### src/rtl/multiplicador_seq.sv
// Sequential unsigned WIDTHxWIDTH shift-and-add multiplier controller.
// Drives an external somador adder via add_* ports; one add per RUN cycle.
module multiplicador_seq #(
  parameter int WIDTH = 8,
  parameter int CNT_W = 3
) (
  input  logic                 clk,
  input  logic                 rst_n,
  input  logic                 start,
  input  logic [WIDTH-1:0]     x,
  input  logic [WIDTH-1:0]     y,
  output logic                 busy,
  output logic                 done,
  output logic [2*WIDTH-1:0]   product,
  output logic [WIDTH-1:0]     add_a,
  output logic [WIDTH-1:0]     add_b,
  output logic                 add_ci,
  output logic                 add_mode,
  input  logic [WIDTH-1:0]     add_s,
  input  logic                 add_co
);

  typedef enum logic [1:0] {IDLE, RUN, DONE} state_t;

  state_t             state, state_nxt;
  logic [WIDTH-1:0]   acc_hi, acc_lo, mcand;
  logic [CNT_W-1:0]   cnt;
  logic               accept, last;
  logic [2*WIDTH:0]   acc_sum;
  logic [2*WIDTH-1:0] acc_shift;

  assign accept   = start && (state == IDLE || state == DONE);
  assign last     = (state == RUN) && (cnt == CNT_W'(WIDTH - 1));
  assign busy     = (state == RUN);
  assign done     = (state == DONE);
  assign add_a    = acc_hi;
  assign add_b    = mcand;
  assign add_ci   = 1'b0;
  assign add_mode = 1'b0;

  // Sum is formed one bit wider so the adder carry survives the right shift.
  always_comb begin
    acc_sum   = '0;
    if (acc_lo[0]) acc_sum = {add_co, add_s, acc_lo};
    else           acc_sum = {1'b0, acc_hi, acc_lo};
    acc_shift = acc_sum[2*WIDTH:1];
  end

  always_ff @(posedge clk or negedge rst_n) begin
    if (!rst_n) state <= IDLE;
    else        state <= state_nxt;
  end

  always_comb begin
    state_nxt = state;
    case (state)
      IDLE:    if (start) state_nxt = RUN;
      RUN:     if (last)  state_nxt = DONE;
      DONE:    state_nxt = start ? RUN : IDLE;
      default: state_nxt = IDLE;
    endcase
  end

  always_ff @(posedge clk or negedge rst_n) begin
    if (!rst_n) begin
      acc_hi  <= '0;
      acc_lo  <= '0;
      mcand   <= '0;
      cnt     <= '0;
      product <= '0;
    end else if (accept) begin
      mcand  <= x;
      acc_lo <= y;
      acc_hi <= '0;
      cnt    <= '0;
    end else if (state == RUN) begin
      {acc_hi, acc_lo} <= acc_shift;
      cnt              <= cnt + 1'b1;
      if (last) product <= acc_shift;
    end
  end

endmodule
### config.mk
export PLATFORM = asap7
export DESIGN_NAME = multiplicador_seq
export DESIGN_NICKNAME = d
export VERILOG_FILES = /design/src/rtl/multiplicador_seq.sv
export SDC_FILE = /design/constraint.sdc
export NUM_CORES = 1
export LEC_CHECK = 0
export ABC_AREA = 0
export BUFFER_PORTS_ARGS = -buffer_cell BUFx2_ASAP7_75t_R
export CORE_UTILIZATION = 27
export CORNER = TC
export DETAILED_ROUTE_END_ITERATION = 12
export SLEW_MARGIN = 20
export SYNTH_ARGS = -nofsm -noshare
export SYNTH_HDL_FRONTEND = slang
export SYNTH_SLANG_ARGS = --single-unit
### constraint.sdc
# times in ps, capacitances in fF
create_clock -name clk -period 490 [get_ports clk]
set_input_delay 49 -clock clk [delete_from_list [all_inputs] [get_ports clk]]
set_output_delay 49 -clock clk [all_outputs]
set_load 2 [all_outputs]
Word level (Yosys, flattened, before mapping) --
Index checks and enable logic that the tools add are counted.
Storage, ports and cells: bits of input ports 28, word-level logic and storage cells 31, output and inout port bits 36, bits in registers 45
Operators by class: reduce and logical (&&, ||, !) cells 7, bitwise operators 1, multiplexer cells 11, eq/ne operators 5, add/subtract/negate cells 1
Operators by type and width (count):
- 2-to-1 mux 8 bit | 4
- 2-to-1 mux 17 bit | 1
- 2-to-1 mux 3 bit | 2
- one-hot mux 2 bit (3 select lines) | 1
- 2-to-1 mux 2 bit | 2
- adder 3 x 1 -> 3 bit (second input constant) | 1
- equality test 3 bit (second input constant) | 1
- AND reduction 3 bit | 1
- equality test 2 x 1 -> 1 bit (second input constant) | 1
- equality test 2 bit (second input constant) | 1
- logical AND 1 bit | 2
- zero test 2 bit | 1
- != test 2 x 1 -> 1 bit (second input constant) | 1
- != test 2 bit (second input constant) | 1
- AND reduction 2 bit | 1
- nonzero test 2 bit | 1
- logical OR 1 bit | 1
- 2-to-1 mux 1 bit | 1
- inverter 1 bit | 1

Longest topological paths before layout --
Gate-level depths: netlist (run 1).
depth after elaboration 5, mapped depth 6, gate-level depth less buffers 4

Worst setup path after synthesis (run 1) --
Ideal clock, no wire load.
path type flip-flop to flip-flop, from register cnt[0], to register product[0], stages on the path, launching flop included 6, data arrival time 188.5 ps, path slack 277.9 ps, required time 466.5 ps, period minus slack after synthesis 212.1 ps, cells stage by stage DFFASRHQNx1 -> BUFx6f -> OR5x1 -> BUFx6f -> BUFx12f -> AOI21x1
Between the ends: longest elaborated chain between the ends 3
RTL lines:
- start, declared | line 27 | logic [CNT_W-1:0] cnt;
- start signal, assigned | line 78 | cnt <= cnt + 1'b1;
- equality test 3 bit | line 33 | assign last = (state == RUN) && (cnt == CNT_W'(WIDTH - 1));
- logical AND 1 bit | line 33
- AND reduction 3 bit (no source line)
- end signal, assigned | line 79 | if (last) product <= acc_shift;
- end, declared | line 14 | output logic [2*WIDTH-1:0] product,
Every way passes these cells. A chain may end at the register's enable or synchronous reset.

Final worst setup path (run 1) --
from register state[0], to output busy
Between the ends: longest elaborated chain between the ends 1
RTL lines:
- start, declared | line 25 | state_t state, state_nxt;
- start signal, assigned | line 51 | else state <= state_nxt;
- equality test 2 x 1 -> 1 bit | line 34 | assign busy = (state == RUN);
- end, declared | line 12 | output logic busy,
Every way passes these cells.

==> impl_metrics.tcl, run 1 <==
set metrics [dict create \
    io_buffers 61 \
    leakage_uw 0.02585 \
    min_path_type "in2reg" \
    wl_um 773 \
    vias_per_cell 6.017 \
    synth_fa_ha_area_frac 0 \
    hold_violations 0 \
    cts_setup_buffers 0 \
    worstMarginPinSlew_ps 207.6 \
    ir_drop_uv 2850 \
    end_kind "output pin" \
    period_share 0.8119 \
    initial_core_util 0.2756 \
    synth_cells 235 \
    cp_data_required_time_ps 441 \
    crit_type "reg2out" \
    critPathSlowestCell "DFFASRHQNx1" \
    postRouteAntennaNets 0 \
    status "finished clean" \
    seq_area_frac_synth 0.4549 \
    first_iter_violations 57 \
    cts_buffers 5 \
    grt_max_degree 46 \
    rsz0062_at_grt "false" \
    crit_chain "INVx2, NAND2x2, INVx2, BUFx2" \
    fin_util 0.3331 \
    crit_path_start_kind "flip-flop" \
    slew-limit-headroom 0.3512 \
    netlist.area_leader.share 0.4549 \
    clkTransAtPathRegs_ps 29 \
    cp_max_fo 33 \
    cts_hold_buf 0 \
    fillers 678 \
    cts.sinks 45 \
    skew_ps 4.521 \
    die_area_sq_um 190.0 \
    cts-resized-gates 0 \
    tritoncts "built" \
    max_freq_mhz 2514 \
    area_growth_pct 20.84 \
    setup_viol_count_final 0 \
    vias 2503 \
    nets 357 \
    synth_cell_types 30 \
    min_from "add_co" \
    synth_area_leaders "DFFASRHQNx1, OA31x2, AO31x2, INVx1, AND2x2" \
    syn-mean-instance-area_sq_um 0.1596 \
    core_sq_um 136.0 \
    grt_pass1_vias 2471 \
    synth_comb_area_leader "compound AO/OA/AOI/OAI gates" \
    wl_per_cell_um 1.858 \
    drc_errors 0 \
    synthXorXnorAreaFrac 0 \
    cp-startpoint "state[0]" \
    slew_viol_final 0 \
    power_density_nw_per_um2 13820 \
    max-cap-violations 0 \
    die_y_um 13.79 \
    cp_common_cell "INVx2" \
    layout-drive-gt1-share 0.3848 \
    yosysTopAreaCell "DFFASRHQNx1" \
    num_antenna_cells 0 \
    yosys_warnings 1 \
    finalWeightedCongestion 0.5205 \
    gr-total-overflow 0 \
    totalNegativeSetupSlack_ps 0 \
    clk_path_buf_depth 2 \
    die_x_um 13.79 \
    post-route-min-period_ps 397.8 \
    pin_count 64 \
    synth_compound_area_frac 0.2994 \
    slowest_delay_ps 96 \
    grt_usage 0.05030 \
    root_buffer "BUFx4" \
    synth-simple-area-share 0.1349 \
    ys_ff_latch 45 \
    rr_startpoint "state[0]" \
    row_count 43 \
    netlist_area_sq_um 37.50 \
    cp.arrival_ps 349 \
    grt_pass1_wl_um 1223 \
    dr.pass1.iters 2 \
    hpwl_um 572.4 \
    clock_latency_ps 59 \
    cts_max_level 2 \
]
## synth_stat cells, drive strengths merged
master and count:
AO31 14, OA31 17, NOR3 1, AO221 2, OAI21 2, OR3 6, AND4 7, NAND2 2
AO32 2, TIEHI 1, AOI21 9, DFFASRHQN 45, AND3 16, AO22 7, TIELO 1, AND5 1
OR5 1, INV 45, AO21 14, BUF 21, NOR2 1, OA21 1, AND2 18, AOI211 1
## where the power goes
group | leakage [uW] | total [uW] | internal (uW) | switching [uW]
logic | 0.0169 | 339 | 165 | 174
clock network | 0.000904 | 59.9 | 21.7 | 38.2
registers | 0.00802 | 228 | 191 | 37.3
## metal layers
metal  GRT usage  routed length [um]  up-vias
M7             0                   0        -
M1             -                   -      935
M2        0.1031                 283     1378
M5       0.02097                  47        0
M4       0.01781                  57       54
M6             0                   0        0
M3        0.1037                 385      136
## placed cells by master, fill, tap and decap left out
cell type and instances:
INVx3 1, OR5x1 1, INVx4 1, AO21x2 1, AOI21x1 9, AND3x1 16
AND4x1 7, NAND2x1 1, AO31x2 14, OAI21x1 2, OA21x2 1, INVx1 42
OR3x1 6, OA31x2 17, DFFASRHQNx1 45, NOR3x2 1, AO221x1 2, TIELOx1 2
AND2x2 18, INVx2 3, BUFx4 5, INVx5 1, AO21x1 13, BUFx3 2
NAND2x2 1, AND5x1 1, AO32x1 2, NOR2x1 1, BUFx2 61, AOI211x1 1
TIEHIx1 45, AO22x1 7
## area by class of cell
cell class / instances / area, sq um / area share
sequential: 45 / 17.06 / 0.3764
tie: 47 / 2.056 / 0.04537
timing repair buffer: 63 / 4.622 / 0.1020
multi-input combinational: 122 / 16.29 / 0.3594
clock inverter: 3 / 0.2624 / 0.005792
tap: 86 / 2.508 / 0.05534
clock buffer: 5 / 0.5103 / 0.01126
inverter: 45 / 2.012 / 0.04440
## logic make-up (layout without fill, tap and decap cells)
family,Yosys count,after routing
flip-flops,45,45
buffers and inverters,66,116
AO/OA/AOI/OAI,69,69
AND/OR/NAND/NOR,53,53
other,2,47
## state kept, by name (all words and copies together) (netlist names)
signal	flops
product	16
acc_lo	8
add_b	8
cnt	3
add_a	8
state	2
## critical path: cells and delay by family, from the launching register on
kind	cells	cell delay, ps
buffers and inverters	3	122
DFF	1	96
and+or+nand+nor	1	63
## worst paths after layout
kind | cells past startpoint | slack (ps) | to
worst max-delay path | 4 | 92 | busy
worst min-delay path | 2 | 13 | add_a[7]
worst max register to register | 3 | 156 | product[10]
worst min register to register | 1 | 58 | product[4]
max in group asynchronous | 1 | 423 | cnt[0]
min in group asynchronous | 1 | 30 | product[2]
## per-stage QoR
stage	total power [uW]	instance area, sq um	cells	hold WS, ps	setup slack [ps]
after floorplan	509.7	39.47	280	27.84	277.9
after CTS	631.9	45.31	416	11.37	95.11
after detailed placement	573.4	44.54	408	59.37	156.8
final	626.4	45.31	416	12.65	92.17
after global routing	652.4	45.31	416	9.789	77.08
after global placement	570.3	44.54	408	59.46	160.7
Note: power is estimated with default switching activity, not from simulation.
==> inputs of run 2 (changes only) <==
--- a/config.mk
+++ b/config.mk
@@ -5,7 +5,7 @@
 export SDC_FILE = /design/constraint.sdc
 export NUM_CORES = 1
 export LEC_CHECK = 0
-export ABC_AREA = 0
+export ABC_AREA = 1
 export BUFFER_PORTS_ARGS = -buffer_cell BUFx2_ASAP7_75t_R
 export CORE_UTILIZATION = 27
 export CORNER = TC
==> constraint.sdc (replaced) <==
# times in ps, capacitances in fF
create_clock -name clk -period 410 [get_ports clk]
set_input_delay 41 -clock clk [delete_from_list [all_inputs] [get_ports clk]]
set_output_delay 41 -clock clk [all_outputs]
set_load 2 [all_outputs]
==> impl_metrics.tcl, run 2 <==
set metrics [dict create \
    status "finished clean" \
    final_common_cell "BUFx2" \
    period_share 0.7771 \
    worstMarginPinSlew_ps 203.9 \
    totalNegativeSetupSlack_ps 0 \
    slowest_delay_ps 108 \
    seq_area_frac_synth 0.4910 \
    post-route-min-period_ps 318.6 \
    critPathSlowestCell "DFFASRHQNx1" \
    first_iter_violations 42 \
    num_antenna_cells 0 \
    slew-limit-headroom 0.3627 \
    synth.most_common_cell "DFFASRHQNx1" \
    hpwl_um 518.7 \
    die_area_sq_um 178.0 \
    gr-total-overflow 0 \
    min_path_type "in2reg" \
    cts.sinks 45 \
    wl_per_cell_um 1.678 \
    drc_errors 0 \
    nets 364 \
    stdcell_count 419 \
    rsz0062_at_grt "false" \
    clk_path_buf_depth 2 \
    cp.arrival_ps 278 \
    crit_path_start_kind "flip-flop" \
    largest_reg_flops 16 \
    yosys_warnings 1 \
    crit_chain "NOR2x2, BUFx3, BUFx2" \
    grt_pass1_vias 2227 \
    cts_max_level 2 \
    r2r_setup_slack_ps 116 \
    syn-mean-instance-area_sq_um 0.1485 \
    fin_util 0.3460 \
    dr.pass1.iters 3 \
    synth_commonest_cells "DFFASRHQNx1, INVx1, OAI21x1, AO21x1, NAND2x1" \
    cp_data_required_time_ps 369 \
    synth_cell_types 23 \
    grt_usage 0.04975 \
    end_kind "output pin" \
    grt_pass1_wl_um 1125 \
    netlist.area_leader.share 0.4910 \
    grt_max_degree 46 \
    min_from "y[1]" \
    power_density_nw_per_um2 17470 \
    crit_type "reg2out" \
    ys_ff_latch 45 \
    synth_ff_type "DFFASRHQNx1" \
    max-cap-violations 0 \
    slew_viol_final 0 \
    finalWeightedCongestion 0.5167 \
    rr_startpoint "state[0]" \
    core_sq_um 124.9 \
    clock_latency_ps 57 \
    postRouteAntennaNets 0 \
    ir_drop_uv 9476 \
    row_count 41 \
    initial_core_util 0.2781 \
    leakage_uw 0.02544 \
    root_buffer "BUFx4" \
    reg2reg_to "acc_lo[2]" \
    async_flop_share 1.000 \
    clkTransAtPathRegs_ps 27 \
    regMostFlops "product" \
    die_x_um 13.34 \
    placed_cells 411 \
    synth_cells 234 \
    setup_viol_count_final 0 \
    cts_hold_buf 0 \
    cts-resized-gates 0 \
    cts_buffers 5 \
    wl_um 703 \
    layout_common_cells "BUFx2, DFFASRHQNx1, TIEHIx1, INVx1, OAI21x1" \
    tritoncts "built" \
    area_growth_pct 24.42 \
    min_path_cells 3 \
    yosysTopAreaCell "DFFASRHQNx1" \
    cp_max_fo 12 \
    hold-worst-slack_ps 1.378 \
    synth_area_leaders "DFFASRHQNx1, OAI21x1, INVx1, AO21x1, NAND2x1" \
    netlist_area_sq_um 34.74 \
    p_total_uw 755.2 \
    hold_violations 0 \
    layout-drive-gt1-share 0.2730 \
    min_to "acc_lo[1]" \
    skew_ps 3.441 \
    die_y_um 13.34 \
    reg2reg_depth 4 \
    max_freq_mhz 3139 \
    vias_per_cell 5.601 \
    io_buffers 61 \
    cts_setup_buffers 0 \
    vias 2347 \
    pin_count 64 \
]
==> run 2: worst max path at each step <==
stage	slack, ps	endpoint	startpoint	depth (start not counted)
after CTS	91	busy	state[0]	3
after floorplan	188	product[15]	state[0]	6
final	91	busy	state[0]	3
after global placement	124	acc_lo[0]	state[0]	4
after detailed placement	122	acc_lo[0]	state[0]	4
after global routing	82	busy	state[0]	3
==> run 2: per-stage QoR <==
stage                     cell area [sq um]  setup WS, ps
final                                 43.23         91.39
after global routing                  43.23         82.32
after CTS                             43.23         91.12
after detailed placement              42.22         121.7
after global placement                42.22         123.9
after floorplan                       36.71         187.8
==> run 2: per-layer routing <==
metal,wire length (um),GRT usage,up-vias
M2,286,0.1151,1310
M1,-,-,886
M3,334,0.09619,124
M4,57,0.01969,27
M7,0,0,-
M5,25,0.01322,0
M6,0,0,0
==> run 2: where the power goes <==
group	internal, uW	switching, uW	leakage (uW)	total [uW]
Clock	43.7	43.6	0.00131	87.3
Combinational	147	264	0.0165	411
Sequential	219	37.5	0.00763	257
Total	410	345	0.0254	755
==> run 2: area by class of cell <==
type / instances / area, sq um
fillers: 620 / 81.71
well taps: 82 / 2.391
tie cells: 47 / 2.056
flip-flops and latches: 45 / 17.06
clock inverters: 1 / 0.08748
inverters: 45 / 1.997
multi-input cells: 129 / 14.10
clock buffers: 7 / 0.9185
repair buffers: 63 / 4.622
==> run 2: worst max-delay path: cells and delay by family (launching register included) <==
| family | cells | cell delay [ps] |
|---|---|---|
| DFF | 1 | 108 |
| buffers and inverters | 2 | 75 |
| and+or+nand+nor | 1 | 33 |
==> run 2: cell families after synthesis <==
logic type,after synthesis,synth area share
buffers and inverters,58,0.1007
and+or+nand+nor,56,0.1725
AOI/OAI and AO/OA,73,0.2333
DFF,45,0.4910
other,2,0.002518
==> inputs of run 3 (changes only) <==
--- a/config.mk
+++ b/config.mk
@@ -5,7 +5,7 @@
 export SDC_FILE = /design/constraint.sdc
 export NUM_CORES = 1
 export LEC_CHECK = 0
-export ABC_AREA = 1
+export ABC_AREA = 0
 export BUFFER_PORTS_ARGS = -buffer_cell BUFx2_ASAP7_75t_R
 export CORE_UTILIZATION = 27
 export CORNER = TC
==> constraint.sdc (replaced) <==
# times in ps, capacitances in fF
create_clock -name clk -period 330 [get_ports clk]
set_input_delay 33 -clock clk [delete_from_list [all_inputs] [get_ports clk]]
set_output_delay 33 -clock clk [all_outputs]
set_load 2 [all_outputs]
==> impl_metrics.tcl, run 3 (synthesis gave the netlist of run 1 again) <==
set metrics [dict create \
    gr-total-overflow 0 \
    crit_type "reg2out" \
    leakage_uw 0.02713 \
    die_x_um 13.79 \
    nets 365 \
    setup_viol_count_final 0 \
    clkTransAtPathRegs_ps 26 \
    wl_m2_um 286 \
    cp_data_required_time_ps 297 \
    cts_buffers 5 \
    clkPwrFrac 0.112 \
    ir_drop_uv 3679 \
    drc_errors 0 \
    final_common_cell "BUFx2" \
    slew-limit-headroom 0.3597 \
    dr.pass1.iters 3 \
    reg2reg_depth 4 \
    critPathSlowestCell "DFFASRHQNx1" \
    power_density_nw_per_um2 20630 \
    slowest_delay_ps 67 \
    power_frac_seq 0.353 \
    largest_reg_flops 16 \
    hpwl_um 571.8 \
    placed_cells 411 \
    crit_path_start_kind "flip-flop" \
    first_iter_violations 40 \
    wl_um 767 \
    regMostFlops "product" \
    vias_per_cell 5.866 \
    num_antenna_cells 0 \
    post-route-min-period_ps 316.2 \
    core_sq_um 136.0 \
    period_share 0.9582 \
    cts.sinks 45 \
    worstMarginPinSlew_ps 204.9 \
    clock_latency_ps 58 \
    die_y_um 13.79 \
    cts-resized-gates 0 \
    skew_ps 3.775 \
    initial_core_util 0.2756 \
    min_path_type "in2reg" \
    swShare 0.3824 \
    end_kind "output pin" \
    finalWeightedCongestion 0.5215 \
    hold_violations 0 \
    m4_length_um 54 \
    stdcell_count 424 \
    max_freq_mhz 3162 \
    cp_max_fo 33 \
    pin_count 64 \
    grt_max_degree 46 \
    clk_path_buf_depth 2 \
    row_count 43 \
    cts_max_level 2 \
    tritoncts "built" \
    layout-drive-gt1-share 0.3994 \
    crit_chain "BUFx3, NAND2x2, INVx2, BUFx2" \
    postRouteAntennaNets 0 \
    layout_common_cells "BUFx2, DFFASRHQNx1, TIEHIx1, INVx1, AND2x2" \
    min_path_cells 3 \
    wl_per_cell_um 1.809 \
    die_area_sq_um 190.0 \
    grt_pass1_vias 2520 \
    io_buffers 61 \
    max-cap-violations 0 \
    root_buffer "BUFx4" \
    grt_pass1_wl_um 1227 \
    combinationalPowerShare 0.535 \
    slew_viol_final 0 \
    netSwitchingPower_uw 364.6 \
    vias 2487 \
    wl_m3_um 381 \
    area_growth_pct 23.25 \
    rsz0062_at_grt "false" \
    status "finished clean" \
    cp.arrival_ps 283 \
    grt_usage 0.05036 \
    internal-power_uw 588.9 \
    totalNegativeSetupSlack_ps 0 \
]
-- run 3: layout make-up --
type | instances | area [sq um]
tap | 86 | 2.508
sequential | 45 | 17.06
clock buffer | 8 | 0.9914
tie | 47 | 2.056
timing repair buffer | 71 | 5.307
multi-input combinational | 122 | 16.29
fill | 662 | 89.83
inverter | 45 | 2.012
-- run 3: per-stage QoR --
| step | utilization | hold WS [ps] | setup WS [ps] | instance area [sq um] | power [uW] |
|---|---|---|---|---|---|
| finish | 0.3397 | 2.960 | 13.78 | 46.22 | 953.4 |
| floorplan | - | 11.84 | 117.9 | 39.47 | 756.8 |
| global placement | 0.3298 | 58.51 | 81.38 | 44.86 | 850.0 |
| CTS | 0.3387 | 0.2191 | 11.89 | 46.07 | 961.4 |
| global route | 0.3397 | 0.4776 | 0.3414 | 46.22 | 994.4 |
| detailed placement | 0.3298 | 58.99 | 77.73 | 44.86 | 855.4 |
-- run 3: final timing paths --
kind,startpoint,to,slack [ps]
max in group asynchronous,rst_n,add_a[0],278
min in group asynchronous,rst_n,product[3],9
worst max register to register,state[0],product[15],74
worst max-delay path,state[1],busy,14
worst min-delay path,y[2],acc_lo[2],3
worst min register to register,product[4],product[4],57
-- run 3: worst max-delay path, delay by kind of cell, from the launching register on --
family | cells | cell delay, ps
AND/OR/NAND/NOR | 1 | 56
buffers and inverters | 3 | 96
flip-flops | 1 | 67
-- run 3: metal layers --
metal  share of wire  GRT usage
M2              0.37     0.1042
M3              0.50     0.1022
M4             0.070    0.01616
M5             0.060    0.02378
M6                 0          0
M7                 0          0
-- run 3: power by group through the flow --
stage,combinational (uW),clock (uW),sequential (uW)
4_1_cts,514,109,338
3_3_place_gp,508,0,342
5_1_grt,537,115,343
2_1_floorplan,429,0,327
3_5_place_dp,512,0,343
6_report,510,107,337
-- run 3: timing repair --
action | in CTS | in global routing
hold buffers | 3 | 2
setup buffers | 0 | 0
hold endpoints to repair | 3 | 2
